<file path="config.mk">
export PLATFORM = asap7
export DESIGN_NAME = btn_debounce_flat
export DESIGN_NICKNAME = d
export VERILOG_FILES = /design/src/rtl/btn_debounce_if.sv /design/src/rtl/btn_debounce.sv /design/src/flat_wrapper.sv
export SDC_FILE = /design/constraint.sdc
export NUM_CORES = 1
export LEC_CHECK = 0
export ABC_AREA = 0
export BUFFER_PORTS_ARGS = -buffer_cell BUFx2_ASAP7_75t_R
export CAP_MARGIN = 20
export CELL_PAD_IN_SITES_DETAIL_PLACEMENT = 1
export CELL_PAD_IN_SITES_GLOBAL_PLACEMENT = 2
export CORE_UTILIZATION = 30
export CORNER = BC
export CTS_CLUSTER_DIAMETER = 20
export DETAILED_ROUTE_END_ITERATION = 6
export PLACE_DENSITY = 0.78
export SYNTH_ARGS = -nofsm -noshare
export SYNTH_HDL_FRONTEND = slang
export SYNTH_SLANG_ARGS = --single-unit
</file>
<file path="constraint.sdc">
# times in ps, capacitances in fF
create_clock -name clk -period 120 [get_ports clk]
set_input_delay 6 -clock clk [delete_from_list [all_inputs] [get_ports clk]]
set_output_delay 6 -clock clk [all_outputs]
set_load 5 [all_outputs]
</file>
<file path="src/rtl/btn_debounce_if.sv">
// ---------------------------------------------------------------------------
// btn_debounce_if
//
// Purpose: bundles the button debouncer's sampling strobe, raw inputs and
// cleaned outputs into one port so the debouncer and the game logic share a
// single connection.
//
// Signals (NBTN bits wide unless noted):
//   debounce_en  (1 bit) sampling strobe, driven by the master
//   btn_raw      raw asynchronous buttons, active-high, driven by the master
//   btn_level    debounced level, driven by the slave (debouncer)
//   btn_press    one-cycle press pulse, driven by the slave
//   btn_release  one-cycle release pulse, driven by the slave
//
// Modports:
//   master : the side that supplies buttons/strobe and consumes the results
//   slave  : the debouncer itself
// ---------------------------------------------------------------------------
interface btn_debounce_if #(
    parameter int NBTN = 4
) ();
    logic            debounce_en;
    logic [NBTN-1:0] btn_raw;
    logic [NBTN-1:0] btn_level;
    logic [NBTN-1:0] btn_press;
    logic [NBTN-1:0] btn_release;

    modport master (
        output debounce_en,
        output btn_raw,
        input  btn_level,
        input  btn_press,
        input  btn_release
    );

    modport slave (
        input  debounce_en,
        input  btn_raw,
        output btn_level,
        output btn_press,
        output btn_release
    );
endinterface

</file>
<file path="src/rtl/btn_debounce.sv">
// ---------------------------------------------------------------------------
// btn_debounce
//
// Purpose: synchronizes, debounces and edge-detects NBTN push buttons. Each
// button is sampled on the debounce_en strobe; STABLE_CNT consecutive samples
// that differ from the current level are needed before the level flips. A
// flip produces a one-cycle btn_press (rising) or btn_release (falling).
//
// Ports:
//   clk  : system clock
//   rst  : asynchronous, active-high reset (clears every register)
//   bus  : btn_debounce_if.slave -- debounce_en, btn_raw in;
//          btn_level, btn_press, btn_release out (all registered)
//
// Parameters:
//   NBTN         number of buttons (>= 1)
//   STABLE_CNT   consecutive differing samples to accept a level (>= 1)
//   REPEAT_DELAY samples held before the first auto-repeat press
//   REPEAT_RATE  samples between further auto-repeat presses
//
// Configuration macro:
//   BTN_AUTOREPEAT_EN  when defined, a held button re-issues btn_press
//                      REPEAT_DELAY samples after the press, then every
//                      REPEAT_RATE samples. When undefined no repeat logic
//                      exists and a held button gives exactly one press.
// ---------------------------------------------------------------------------
module btn_debounce #(
    parameter int NBTN         = 4,
    parameter int STABLE_CNT   = 4,
    parameter int REPEAT_DELAY = 100,
    parameter int REPEAT_RATE  = 20
) (
    input  logic           clk,
    input  logic           rst,
    btn_debounce_if.slave  bus
);

    localparam int CNT_W = $clog2(STABLE_CNT + 1);
    localparam logic [CNT_W-1:0] CNT_LAST = CNT_W'(STABLE_CNT - 1);

    if (NBTN < 1 || STABLE_CNT < 1 || REPEAT_DELAY < 1 || REPEAT_RATE < 1) begin : g_param_check
        $error("btn_debounce: NBTN, STABLE_CNT, REPEAT_DELAY and REPEAT_RATE must all be >= 1");
    end

    typedef enum logic {
        RELEASED = 1'b0,
        HELD     = 1'b1
    } btn_state_t;

    logic [NBTN-1:0]  sync_p0;
    logic [NBTN-1:0]  sync_p1;
    btn_state_t       state   [NBTN];
    logic [CNT_W-1:0] cnt     [NBTN];
    logic [NBTN-1:0]  press_q;
    logic [NBTN-1:0]  release_q;

    logic [NBTN-1:0]  level;
    logic [NBTN-1:0]  differ;
    logic [NBTN-1:0]  accept;
    logic [NBTN-1:0]  rep_fire;

    // A button accepts a new level on the sample that completes a run of
    // STABLE_CNT differing samples; any agreeing sample restarts the run.
    always_comb begin
        level  = '0;
        differ = '0;
        accept = '0;
        for (int i = 0; i < NBTN; i++) begin
            level[i]  = (state[i] == HELD);
            differ[i] = sync_p1[i] ^ level[i];
            accept[i] = bus.debounce_en && differ[i] && (cnt[i] == CNT_LAST);
        end
    end

`ifdef BTN_AUTOREPEAT_EN
    localparam int REP_MAX = (REPEAT_DELAY > REPEAT_RATE) ? REPEAT_DELAY : REPEAT_RATE;
    localparam int REP_W   = $clog2(REP_MAX + 1);

    // Down-counter of samples until the next repeat press; loaded with
    // REPEAT_DELAY on acceptance of a press, reloaded with REPEAT_RATE each
    // time it fires, forced to 0 on release.
    logic [REP_W-1:0] rep_cnt [NBTN];

    always_comb begin
        rep_fire = '0;
        for (int i = 0; i < NBTN; i++) begin
            rep_fire[i] = bus.debounce_en && (state[i] == HELD) && !accept[i] &&
                          (rep_cnt[i] == REP_W'(1));
        end
    end

    always_ff @(posedge clk or posedge rst) begin
        if (rst) begin
            for (int i = 0; i < NBTN; i++) begin
                rep_cnt[i] <= '0;
            end
        end else if (bus.debounce_en) begin
            for (int i = 0; i < NBTN; i++) begin
                if (accept[i]) begin
                    rep_cnt[i] <= (state[i] == RELEASED) ? REP_W'(REPEAT_DELAY) : '0;
                end else if (state[i] == HELD) begin
                    if (rep_cnt[i] == REP_W'(1)) begin
                        rep_cnt[i] <= REP_W'(REPEAT_RATE);
                    end else if (rep_cnt[i] != '0) begin
                        rep_cnt[i] <= rep_cnt[i] - REP_W'(1);
                    end
                end
            end
        end
    end
`else
    assign rep_fire = '0;
`endif

    always_ff @(posedge clk or posedge rst) begin
        if (rst) begin
            sync_p0   <= '0;
            sync_p1   <= '0;
            press_q   <= '0;
            release_q <= '0;
            for (int i = 0; i < NBTN; i++) begin
                state[i] <= RELEASED;
                cnt[i]   <= '0;
            end
        end else begin
            // stage p0/p1: two-flop synchronizer, runs every clock
            sync_p0 <= bus.btn_raw;
            sync_p1 <= sync_p0;

            // debounce stage: only advances on the sampling strobe
            press_q   <= '0;
            release_q <= '0;
            if (bus.debounce_en) begin
                for (int i = 0; i < NBTN; i++) begin
                    if (accept[i]) begin
                        cnt[i] <= '0;
                        if (state[i] == RELEASED) begin
                            state[i]   <= HELD;
                            press_q[i] <= 1'b1;
                        end else begin
                            state[i]     <= RELEASED;
                            release_q[i] <= 1'b1;
                        end
                    end else if (differ[i]) begin
                        cnt[i] <= cnt[i] + CNT_W'(1);
                    end else begin
                        cnt[i] <= '0;
                    end
                    if (rep_fire[i]) begin
                        press_q[i] <= 1'b1;
                    end
                end
            end
        end
    end

    assign bus.btn_level   = level;
    assign bus.btn_press   = press_q;
    assign bus.btn_release = release_q;

endmodule

</file>
<file path="src/flat_wrapper.sv">
// flat-port wrapper written by rule: the top's interface ports become plain ports
module btn_debounce_flat 
#(
    parameter int NBTN         = 4,
    parameter int STABLE_CNT   = 4,
    parameter int REPEAT_DELAY = 100,
    parameter int REPEAT_RATE  = 20
)
  (clk, rst, bus_debounce_en, bus_btn_raw, bus_btn_level, bus_btn_press, bus_btn_release);
  btn_debounce_if #(.NBTN(NBTN)) bus_i ();
  input  logic clk;
  input  logic rst;
  input wire logic [$bits(bus_i.debounce_en)-1:0] bus_debounce_en;
  input wire logic [$bits(bus_i.btn_raw)-1:0] bus_btn_raw;
  output wire logic [$bits(bus_i.btn_level)-1:0] bus_btn_level;
  output wire logic [$bits(bus_i.btn_press)-1:0] bus_btn_press;
  output wire logic [$bits(bus_i.btn_release)-1:0] bus_btn_release;
  assign bus_i.debounce_en = bus_debounce_en;
  assign bus_i.btn_raw = bus_btn_raw;
  assign bus_btn_level = bus_i.btn_level;
  assign bus_btn_press = bus_i.btn_press;
  assign bus_btn_release = bus_i.btn_release;
  btn_debounce #(.NBTN(NBTN), .STABLE_CNT(STABLE_CNT), .REPEAT_DELAY(REPEAT_DELAY), .REPEAT_RATE(REPEAT_RATE)) u_core (.clk(clk), .rst(rst), .bus(bus_i));
endmodule
</file>
; Yosys cells after proc, flatten, opt, wreduce, memory -nomap -nowiden
; Cells that the tools add are included.
[op_classes]
n_addsub = 4
mul = 0
div_mod_pow = 0
magnitude_cmp = 0
eq_ne = 4
shifts = 0
muxes = 26
bitwise_logic = 4
n_reduce_logical = 12
[op_table]
columns = op, n
row1 = 2-to-1 mux 3 bit, 8
row2 = 2-to-1 mux 1 bit, 16
row3 = "adder 3 x 1 -> 3 bit, second input constant", 4
row4 = "== test 3 x 2 -> 1 bit, second input constant", 4
row5 = logical AND 1 bit, 8
row6 = 2-to-1 mux 4 bit, 2
row7 = AND reduction 2 bit, 4
row8 = XOR 1 bit, 4
[totals]
regBits = 32
latchBits = 0
ramBits = 0
mem_bits_ro = 0
in_bits = 7
output_inout_bits = 12
mem_count = 0

; Depth between registers and ports, before layout
; Gate-level depths: netlist of the first run.
[depth]
word_depth = 5
ltp_mapped = 4
depth_no_buf = 3

; Worst setup path after synthesis of the first run
; OpenSTA, ideal clock, no wires.
[synth_path]
path_type = register -> register
startpoint = reg u_core.state, in the netlist u_core.bus.btn_level[0]
endpoint = reg u_core.cnt[9] in the netlist's numbering
arrival_ps = 108.9
required_ps = 104.8
slack_ps = -4.1
stages_incl_launch_ff = 4
n_path_buf = 0
path_cell_list = DFFASRHQNx1 -> XNOR2x2 -> OR3x1 -> OAI21x1
[synth_via]
elab_chain_cells = 4
elab_cells_between_ends = 5
cone_classes = mux (2) / bitwise (1) / reduce/logical (2)
[synth_rtl]
columns = element, line_no
row1 = from (decl), btn_debounce.sv:52  ; btn_state_t state [NBTN];
row2 = "from (signal, indexed assignment)", btn_debounce.sv:122  ; state[i] <= RELEASED;
row3 = "from (signal, indexed assignment)", btn_debounce.sv:138  ; state[i] <= HELD;
row4 = "from (signal, indexed assignment)", btn_debounce.sv:141  ; state[i] <= RELEASED;
row5 = XOR 1 bit (*), btn_debounce.sv:70  ; differ[i] = sync_p1[i] ^ level[i];
row6 = logical AND 1 bit (2 in series), btn_debounce.sv:71  ; accept[i] = bus.debounce_en && differ[i] && (cnt[i] == CNT_LAST);
row7 = 2-to-1 mux 3 bit (*), btn_debounce.sv:135  ; if (accept[i]) begin
row8 = "to (signal, indexed assignment)", btn_debounce.sv:145  ; cnt[i] <= cnt[i] + CNT_W'(1);
row9 = to (decl), btn_debounce.sv:53  ; logic [CNT_W-1:0] cnt [NBTN];
; Mark *: on every way between the ends. The rest lies on a longest branch, timed or not.
; A chain may end at the register's enable or synchronous reset.

; Worst setup path in the final report of the first run
[layout_path]
startpoint = reg u_core.state, in the netlist u_core.bus.btn_level[1]
endpoint = reg u_core.cnt[8] in the netlist's numbering
; The elaborated chain is that of the path after synthesis.

==> impl_results.md, run 1 <==
- XOR/XNOR share of the synthesized area: 0.0322
- Global-route wire length before repair: 610 um
- Period minus WS final: 133 ps
- Hold Crit Class: in2reg
- Cell types with the largest area share after synthesis: DFFASRHQNx1 (61%), INVx1 (7.0%), OA211x2 (3.5%)
- Total count of max-transition violations in the final report: 0
- Placed instance count: 246
- Dominant combinational cell family by area after synthesis: simple AND/OR/NAND/NOR gates
- Count of final setup violators: 17
- Worst Setup Slack, final: -12.8 ps
- Share of final-layout standard cells stronger than drive strength 1: 0.482
- Status: finished with violations
- Sequence of cells on the critical path: BUFx3 > XOR2x2 > OR2x2 > OA211x2
- Number of buffers and inverters on the critical path: 1
- Maximum vdd drop: 7.36 mV
- Warnings, synthesis: 1
- CORE AREA: 63.4 um^2
- Post-synthesis compound-gate area fraction: 0.110
- Share of the yosys chip area belonging to registers: 0.608
- Area share of and/or/nand/nor cells after synthesis: 0.146
- Final routed wire length divided by cell count: 1.32 um
- DR iter-0 viols: 41
- Number of global-route vias before repair: 1,421
- Hold WS: 1.72 ps
- Average via count per standard cell: 5.10
- Clock buffers created by TritonCTS: 5
- Die boundary height: 10.2 um
- Commonest non-fill, non-tap cell in the layout: BUFx2
- Final hold violation count: 0
- Total cell area at the placement stage: 25.4 um^2
- Layout area overhead: 44.8%
- Distinct cell type count after synthesis: 23
- Startpoint-to-endpoint class of the critical path: reg2reg
- WP data arrival: 157 ps
- Initial Util: 0.314
- Routed M2 length: 128 um
- Delay of the slowest cell on the worst path: 46 ps
- Type of origin of the critical path: flip-flop
- Final-layout setup total negative slack: -116 ps
- CTS root buffer: BUFx2
- Global placer's final weighted congestion: 0.542
- Clock Sinks: 32
- Half-perimeter wire length of the detailed placement result: 270 um
- Insertion delay to the later sink of the worst-skew pair: 36 ps
- Dominant delay contributor by cell family on the critical path: flip-flops
- Post-CTS clock slew at the launch and capture registers of the worst setup and hold paths: 21 ps
- Required time of the worst setup path: 144 ps
- Synthesized flop and latch total: 32
- Worst slew margin relative to its limit: 0.773
- Violated checks: negative setup slack
- Remaining routing DRC violations: 0
- Remaining Overflow, GRT: 0
- Cell row count: 29
- DRT Pass-1 Iters: 4
- Routed via count: 1,449
- DIE WIDTH: 10.2 um
- Design Power: 1.49 mW
- Share of the synthesized area in the top cell type: 0.608
- Critical Path Sink Type: flip-flop
- Post-synthesis instance total: 124
- Power density relative to cell area: 51,700 nW/um^2
- DRT Wirelength: 376 um
- Slowest stage cell, crit path: DFFASRHQNx1
- Gr usage total: 0.0476
- Skew final: 2.51 ps
- # Max-Cap Violations: 0
- Cell area after layout: 28.9 um^2
- Count of pins on the block boundary: 19
- M4 Routed Length: 23 um
- Netlist area before placement: 19.9 um^2
- Measured slew at the worst slew-check pin: 72.5 ps
- Non-filler cells in the finished layout: 284
- Total number of nets in the final design: 232
- Area of the die: 103 um^2
- Max Root-Sink Buffers: 2
- Leak Pwr: 13.4 nW
- CTS H-tree depth: 2
- Fmax achieved: 7.53 GHz
- CTS tree: done
- Largest area contributor in the synthesized netlist: DFFASRHQNx1
- Adder-cell share of the synthesized area: 0
- Post-DRT Antenna Nets: 0
- Syn Area/Cell: 0.161 um^2
- M3 Wirelength: 209 um
- Fraction of the cycle the final worst path needs: 1.11
- PortBufs: 18
- Diode insertion count for antenna repair: 0
- Most used cells in the layout excluding fill and tap cells: BUFx2 (37), DFFASRHQNx1 (32), TIEHIx1 (32), BUFx3 (31), INVx1 (25)
- Unrepaired setup endpoints after global routing: yes
- Largest net degree at the start of global routing: 33
- Maximum fanout count along the critical path: 2
final timing paths:
check / start / endpoint / slack [ps] / depth (start not counted)
min in group asynchronous: rst / u_core.cnt[0] / 5 / 4
setup reg to reg: u_core.bus.btn_level[1] / u_core.cnt[8] / -13 / 4
hold / removal: bus_debounce_en / u_core.cnt[9] / 2 / 3
hold reg to reg: u_core.sync_p0[3] / u_core.sync_p1[3] / 30 / 1
max in group asynchronous: rst / u_core.sync_p0[3] / 97 / 4
setup / recovery: u_core.bus.btn_level[1] / u_core.cnt[8] / -13 / 4
layer usage:
layer	part of all wire	track usage	vias to the layer above
M7	0	0	-
M6	0	0	0
M5	0.037	0.0197	0
M4	0.061	0.0222	17
M3	0.56	0.103	57
M2	0.34	0.0872	811
M1	-	-	564
logic make-up (layout without fill, tap and decap cells):
| group | Yosys count | in the layout |
|---|---|---|
| buffers and inverters | 36 | 107 |
| DFF | 32 | 32 |
| and+or+nand+nor | 30 | 30 |
| AOI/OAI and AO/OA | 21 | 21 |
| xor gates and xnor gates | 4 | 4 |
| other | 1 | 32 |
worst min-delay path: stages:
cell     delay, ps
BUFx2           19
BUFx6f          18
OAI21x1          7
Yosys cell counts:
| cell | n |
|---|---|
| INVx1 | 32 |
| AND4x2 | 3 |
| OR3x1 | 1 |
| OR5x1 | 3 |
| XOR2x2 | 3 |
| OR4x1 | 1 |
| BUFx12f | 1 |
| OA211x2 | 6 |
| NOR2x1 | 2 |
| AND3x2 | 6 |
| AOI21x1 | 2 |
| DFFASRHQNx1 | 32 |
| AO21x1 | 6 |
| TIEHIx1 | 1 |
| NAND2x1 | 3 |
| OA21x2 | 5 |
| INVx2 | 1 |
| OR2x2 | 3 |
| AND3x1 | 7 |
| OAI21x1 | 2 |
| BUFx6f | 2 |
| AND4x1 | 1 |
| XNOR2x2 | 1 |
what timing repair did:
action / 4_1_cts / 5_1_grt
hold endpoints to repair: 36 / 3
pin swaps: 5 / 7
gates cloned: 0 / 0
resized for setup: 15 / 3
setup endpoints to repair: 13 / 25
hold buffers: 13 / 3
setup buffers: 7 / 8
sequential cells by signal, indices dropped and copies added, names as in the netlist:
register                cells
u_core.cnt                 12
u_core.bus.btn_level        4
u_core.bus.btn_release      4
u_core.sync_p0              4
u_core.bus.btn_press        4
u_core.sync_p1              4
power breakdown:
part | switching (mW) | internal [mW] | total [mW]
clock network | 0.130 | 0.114 | 0.244
registers | 0.0598 | 0.423 | 0.483
logic | 0.324 | 0.442 | 0.766
total | 0.514 | 0.980 | 1.49
through the flow:
stage,setup slack (ps),utilization
floorplan,-1.78,-
global placement,-0.189,0.401
detailed placement,-3.06,0.401
CTS,-11.8,0.441
global route,-14.0,0.455
finish,-12.8,0.455
area by class of cell:
| type | instances | area (um^2) |
|---|---|---|
| Multi-Input combinational cell | 55 | 5.76 |
| Tap cell | 58 | 1.69 |
| Clock buffer | 8 | 0.685 |
| Fill cell | 412 | 34.5 |
| Sequential cell | 32 | 12.1 |
| Tie cell | 32 | 1.40 |
| Timing Repair Buffer | 66 | 5.63 |
| Inverter | 33 | 1.59 |
Power figures use the tool's default switching activity.
==> inputs of run 2 (changes only) <==
TNS_END_PERCENT = 1   (was unset)
==> run 2 against run 1 <==
The flow still finishes with violations (negative setup slack). Global-route usage up 0.28 points. Non-clock buffer count fell by 8. Maximum frequency is 1.5% higher. Largest power group unchanged. First-iteration DRC count fell by 51%. Sequential power about the same.
==> impl_results.md, run 2 (synthesis results as in run 1) <==
- Status: finished with violations (unchanged)
- Violated checks: negative setup slack (unchanged)
- Final hold violation count: 0 (unchanged)
- Worst Setup Slack, final: -10.9 ps (was -12.8 ps)
- CTS tree: done (unchanged)
- Remaining routing DRC violations: 0 (unchanged)
- Worst slew margin relative to its limit: 0.839 (was 0.773)
- Total count of max-transition violations in the final report: 0 (unchanged)
- # Max-Cap Violations: 0 (unchanged)
- Remaining Overflow, GRT: 0 (unchanged)
- Average via count per standard cell: 5.08 (was 5.10)
- Measured slew at the worst slew-check pin: 51.6 ps (was 72.5 ps)
- Post-DRT Antenna Nets: 0 (unchanged)
- Diode insertion count for antenna repair: 0 (unchanged)
- Routed via count: 1,402 (was 1,449)
- CTS H-tree depth: 2 (unchanged)
- Insertion delay to the later sink of the worst-skew pair: 37 ps (was 36 ps)
- Fraction of the core area covered by cells at the end of the flow: 0.442 (was 0.455)
- PortBufs: 18 (unchanged)
- Count of final setup violators: 17 (unchanged)
- Fmax achieved: 7.64 GHz (was 7.53 GHz)
- Critical Path Sink Type: flip-flop (unchanged)
- Area of the die: 103 um^2 (unchanged)
- Post-CTS clock slew at the launch and capture registers of the worst setup and hold paths: 21 ps (about the same)
- Global-route wire length before repair: 647 um (was 610 um)
- Design Power: 1.40 mW (was 1.49 mW)
- DR iter-0 viols: 20 (was 41)
- Largest net degree at the start of global routing: 24 (was 33)
- Gr usage total: 0.0504 (was 0.0476)
- Unrepaired setup endpoints after global routing: yes (unchanged)
- Power density relative to cell area: 50,000 nW/um^2 (was 51,700 nW/um^2)
- Startpoint-to-endpoint class of the critical path: reg2reg (unchanged)
- Number of global-route vias before repair: 1,538 (was 1,421)
- Skew final: 2.80 ps (was 2.51 ps)
- Share of final-layout standard cells stronger than drive strength 1: 0.454 (was 0.482)
- Most flops, register: u_core.cnt (unchanged)
- Global placer's final weighted congestion: 0.583 (was 0.542)
- Most used cells in the layout excluding fill and tap cells: BUFx2 (38), DFFASRHQNx1 (32), TIEHIx1 (32), INVx1 (27), BUFx3 (24) (was BUFx2 (37), DFFASRHQNx1 (32), TIEHIx1 (32), BUFx3 (31), INVx1 (25))
- Leak Pwr: 12.6 nW (was 13.4 nW)
- Maximum vdd drop: 8.22 mV (was 7.36 mV)
- Max reg flops: 12 (unchanged)
- Hold Crit Class: in2reg (unchanged)
- Total number of nets in the final design: 224 (was 232)
- DIE WIDTH: 10.2 um (unchanged)
- Max Root-Sink Buffers: 2 (unchanged)
- Half-perimeter wire length of the detailed placement result: 277 um (was 270 um)
- Clock buffers created by TritonCTS: 5 (unchanged)
- WP data arrival: 157 ps (about the same)
- Period minus WS final: 131 ps (was 133 ps)
- CORE AREA: 63.4 um^2 (unchanged)
- Hold WS: 2.06 ps (was 1.72 ps)
- Required time of the worst setup path: 146 ps (was 144 ps)
- Final routed wire length divided by cell count: 1.36 um (was 1.32 um)
- DP Worst Slack: -2.61 ps (was -3.06 ps)
- DRT Wirelength: 376 um (unchanged)
- Cell row count: 29 (unchanged)
- Initial Util: 0.314 (unchanged)
- Commonest non-fill, non-tap cell in the layout: BUFx2 (unchanged)
- CTS root buffer: BUFx2 (unchanged)
- Clock Sinks: 32 (unchanged)
- Maximum fanout count along the critical path: 2 (unchanged)
- Die boundary height: 10.2 um (unchanged)
- Layout area overhead: 40.5% (was 44.8%)
- Fraction of the cycle the final worst path needs: 1.09 (was 1.11)
- DRT Pass-1 Iters: 2 (was 4)
- Count of pins on the block boundary: 19 (unchanged)
- Type of origin of the critical path: flip-flop (unchanged)
## run 2: cell types whose count changed in the layout (fill, tap and decap cells not counted)
cell	before	now
BUFx2	37	38
BUFx6f	5	3
INVx2	6	4
BUFx3	31	24
INVx1	25	27
## run 2: layout make-up
class | count | area, um^2
flip-flops and latches | 32 | 12.1
clock buffers | 8 | 0.685
well taps | 58 | 1.69
inverters | 33 | 1.56
multi-input cells | 55 | 5.76
repair buffers | 58 | 4.80
tie cells | 32 | 1.40
fillers | 419 | 35.4
## run 2: through the flow
step / cell area, um^2 / instances / setup TNS, ps
floorplan: 21.3 / 155 / -11.3
detailed placement: 25.4 / 247 / -14.3
global route: 28.0 / 276 / -179
finish: 28.0 / 276 / -115
CTS: 27.9 / 274 / -114
global placement: 25.4 / 247 / -1.15
## run 2: worst paths after layout
| kind | startpoint | endpoint | slack (ps) | depth (start not counted) |
|---|---|---|---|---|
| setup / recovery | u_core.bus.btn_level[1] | u_core.cnt[7] | -11 | 4 |
| hold / removal | bus_btn_raw[2] | u_core.sync_p0[2] | 2 | 4 |
| setup reg to reg | u_core.bus.btn_level[1] | u_core.cnt[7] | -11 | 4 |
| hold reg to reg | u_core.sync_p0[2] | u_core.sync_p1[2] | 30 | 1 |
| max in group asynchronous | rst | u_core.bus.btn_release[3] | 90 | 5 |
| min in group asynchronous | rst | u_core.cnt[11] | 4 | 5 |
## run 2: layer usage
| metal | track usage | wire length (um) | vias to the layer above |
|---|---|---|---|
| M1 | - | - | 548 |
| M3 | 0.114 | 217 | 40 |
| M6 | 0 | 0 | 0 |
| M4 | 0.0214 | 20 | 20 |
| M7 | 0 | 0 | - |
| M5 | 0.0227 | 16 | 0 |
| M2 | 0.0866 | 122 | 794 |
## run 2: what timing repair did
item / in CTS / in global routing
setup buffers: 4 / 0
endpoints found under the setup margin: 14 / 25
pin swaps: 4 / 6
hold endpoints to repair: 36 / 2
hold buffers: 15 / 2
resized for setup: 15 / 1
## run 2: where the power goes
group | leakage [nW] | switching, mW | total, mW | internal, mW
sequential | 3.52 | 0.0575 | 0.481 | 0.423
combinational | 8.66 | 0.303 | 0.674 | 0.371
clock | 0.457 | 0.133 | 0.247 | 0.114
## run 2: worst max-delay path: stages, from the launching register on
cell and delay, ps:
DFFASRHQNx1 46, BUFx3 16, XOR2x2 24, OR2x2 15
OA211x2 19
==> inputs of run 3 (changes only) <==
PLACE_DENSITY = unset   (was 0.78)
PLACE_DENSITY_LB_ADDON = 0.12   (was unset)
SKIP_CTS_REPAIR_TIMING = 1   (was unset)
==> run 3 against run 2 <==
The flow still finishes with violations (negative setup slack). Final area increased by 0.73%. Clock-buffer cell count unchanged. First-iteration DRC count increased by 15%. Worst hold slack improved by 0.92 ps. Sequential power decreased by 0.8%. Critical endpoint is now u_core.cnt[4].
==> impl_results.md, run 3 (synthesis results as in run 1) <==
- Placed instance count: 247 (unchanged)
- Global placer's final weighted congestion: 0.546 (was 0.583)
- Number of global-route vias before repair: 1,333 (was 1,538)
- Dominant delay contributor by cell family on the critical path: flip-flops (unchanged)
- Critical Path Sink Type: flip-flop (unchanged)
- Fraction of the cycle the final worst path needs: 1.09 (about the same)
- Slowest stage cell, crit path: DFFASRHQNx1 (unchanged)
- Unrepaired setup endpoints after global routing: yes (unchanged)
- Period minus WS final: 131 ps (about the same)
- DP Worst Slack: -1.42 ps (was -2.61 ps)
- M3 Wirelength: 193 um (was 217 um)
- Most flops, register: u_core.cnt (unchanged)
- Skew final: 2.50 ps (was 2.80 ps)
- Area occupied by registers: 12.1 um^2 (unchanged)
- M4 Routed Length: 16 um (was 20 um)
- Average via count per standard cell: 4.99 (was 5.08)
- Die boundary height: 10.2 um (unchanged)
- Multi-input combinational cell area: 5.76 um^2 (unchanged)
- Cell row count: 29 (unchanged)
- Final routed wire length divided by cell count: 1.27 um (was 1.36 um)
- Fmax achieved: 7.65 GHz (was 7.64 GHz)
- Delay of the slowest cell on the worst path: 46 ps (about the same)
- Number of buffers and inverters on the critical path: 1 (unchanged)
- CTS H-tree depth: 2 (unchanged)
- DR iter-0 viols: 23 (was 20)
- CTS tree: done (unchanged)
- Share of final-layout standard cells stronger than drive strength 1: 0.457 (was 0.454)
- Clock Sinks: 32 (unchanged)
- Violated checks: negative setup slack (unchanged)
- Hold Crit Class: in2async (was in2reg)
- Initial Util: 0.314 (unchanged)
- Remaining routing DRC violations: 0 (unchanged)
- Fraction of the core area covered by cells at the end of the flow: 0.445 (was 0.442)
- Leak Pwr: 12.8 nW (was 12.6 nW)
- Insertion delay to the later sink of the worst-skew pair: 37 ps (about the same)
- PortBufs: 18 (unchanged)
- DIE WIDTH: 10.2 um (unchanged)
- Layout area overhead: 41.5% (was 40.5%)
- # Max-Cap Violations: 0 (unchanged)
- Worst slew margin relative to its limit: 0.773 (was 0.839)
- Measured slew at the worst slew-check pin: 72.6 ps (was 51.6 ps)
- Filler cells: 425 (was 419)
- Count of pins on the block boundary: 19 (unchanged)
- Maximum fanout count along the critical path: 2 (unchanged)
- Sequence of cells on the critical path: BUFx3 > XOR2x2 > OR2x2 > OA211x2 (unchanged)
- Most used cells in the layout excluding fill and tap cells: BUFx2 (39), DFFASRHQNx1 (32), TIEHIx1 (32), INVx1 (27), BUFx3 (22) (was BUFx2 (38), DFFASRHQNx1 (32), TIEHIx1 (32), INVx1 (27), BUFx3 (24))
- Count of final setup violators: 16 (was 17)
- CTS root buffer: BUFx2 (unchanged)
- Total number of nets in the final design: 225 (was 224)
- Worst Setup Slack, final: -10.7 ps (was -10.9 ps)
- Status: finished with violations (unchanged)
- Remaining Overflow, GRT: 0 (unchanged)
- Global-route wire length before repair: 554 um (was 647 um)
- Routed M2 length: 125 um (was 122 um)
- Gr usage total: 0.0442 (was 0.0504)
- Area of the die: 103 um^2 (unchanged)
- Commonest non-fill, non-tap cell in the layout: BUFx2 (unchanged)
- Largest net degree at the start of global routing: 33 (was 24)
- Required time of the worst setup path: 146 ps (about the same)
- Diode insertion count for antenna repair: 0 (unchanged)
- Startpoint-to-endpoint class of the critical path: reg2reg (unchanged)
- CORE AREA: 63.4 um^2 (unchanged)
- Clock buffers created by TritonCTS: 5 (unchanged)
- Half-perimeter wire length of the detailed placement result: 252 um (was 277 um)
- DRT Wirelength: 352 um (was 376 um)
- Max Root-Sink Buffers: 2 (unchanged)
- WP data arrival: 156 ps (was 157 ps)
- Max reg flops: 12 (unchanged)
- Final hold violation count: 0 (unchanged)
- DRT Pass-1 Iters: 3 (was 2)
- Maximum vdd drop: 7.19 mV (was 8.22 mV)
- Routed via count: 1,382 (was 1,402)
- Post-CTS clock slew at the launch and capture registers of the worst setup and hold paths: 22 ps (was 21 ps)
- Power density relative to cell area: 50,600 nW/um^2 (was 50,000 nW/um^2)
- Type of origin of the critical path: flip-flop (unchanged)
- Post-DRT Antenna Nets: 0 (unchanged)
- Non-filler cells in the finished layout: 277 (was 276)
- Total count of max-transition violations in the final report: 0 (unchanged)
## run 3: changes by cell type in the layout (fill, tap and decap cells not counted), sizes merged
cell,before,now
BUF,66,67
## run 3: worst paths after layout
kind / start / endpoint / slack [ps] / cells past startpoint
max reg2reg: u_core.bus.btn_level[2] / u_core.cnt[4] / -11 / 4
min in group clk: bus_debounce_en / u_core.cnt[9] / 12 / 4
min: rst / u_core.cnt[7] / 3 / 4
max: u_core.bus.btn_level[2] / u_core.cnt[4] / -11 / 4
min reg2reg: u_core.sync_p0[2] / u_core.sync_p1[2] / 30 / 1
max in group asynchronous: rst / u_core.bus.btn_press[3] / 97 / 4
## run 3: layout make-up
cell class / instances / area share
Inverter: 33 / 0.0558
Timing Repair Buffer: 59 / 0.177
Multi-Input combinational cell: 55 / 0.204
Tie cell: 32 / 0.0496
Clock buffer: 8 / 0.0243
Sequential cell: 32 / 0.430
Tap cell: 58 / 0.0599
## run 3: tightest hold or removal path, stage by stage
cell   delay (ps)
BUFx2          10
BUFx2          12
INVx1           5
BUFx3          33
## run 3: power by group
| part | switching [mW] | total (mW) | internal [mW] | leakage [nW] |
|---|---|---|---|---|
| registers | 0.0535 | 0.477 | 0.423 | 3.52 |
| clock network | 0.134 | 0.248 | 0.114 | 0.457 |
| logic | 0.310 | 0.705 | 0.394 | 8.87 |
## run 3: metal layers
metal / part of all wire / global-route usage / up-vias
M1: - / - / 550
M2: 0.36 / 0.0750 / 766
M3: 0.55 / 0.0975 / 47
M4: 0.045 / 0.0214 / 19
M5: 0.045 / 0.0218 / 0
M6: 0 / 0 / 0
M7: 0 / 0 / -
## run 3: metrics by stage
stage / instance area [um^2] / hold WS [ps] / setup TNS (ps) / total power, mW
5_1_grt: 28.2 / 3.13 / -186 / 1.48
4_1_cts: 26.2 / -35.7 / -103 / 1.33
6_report: 28.2 / 2.98 / -119 / 1.43
2_1_floorplan: 21.3 / -3.97 / -11.3 / 0.876
3_5_place_dp: 25.5 / 7.12 / -5.85 / 1.09
3_3_place_gp: 25.5 / 7.15 / -1.12 / 1.07
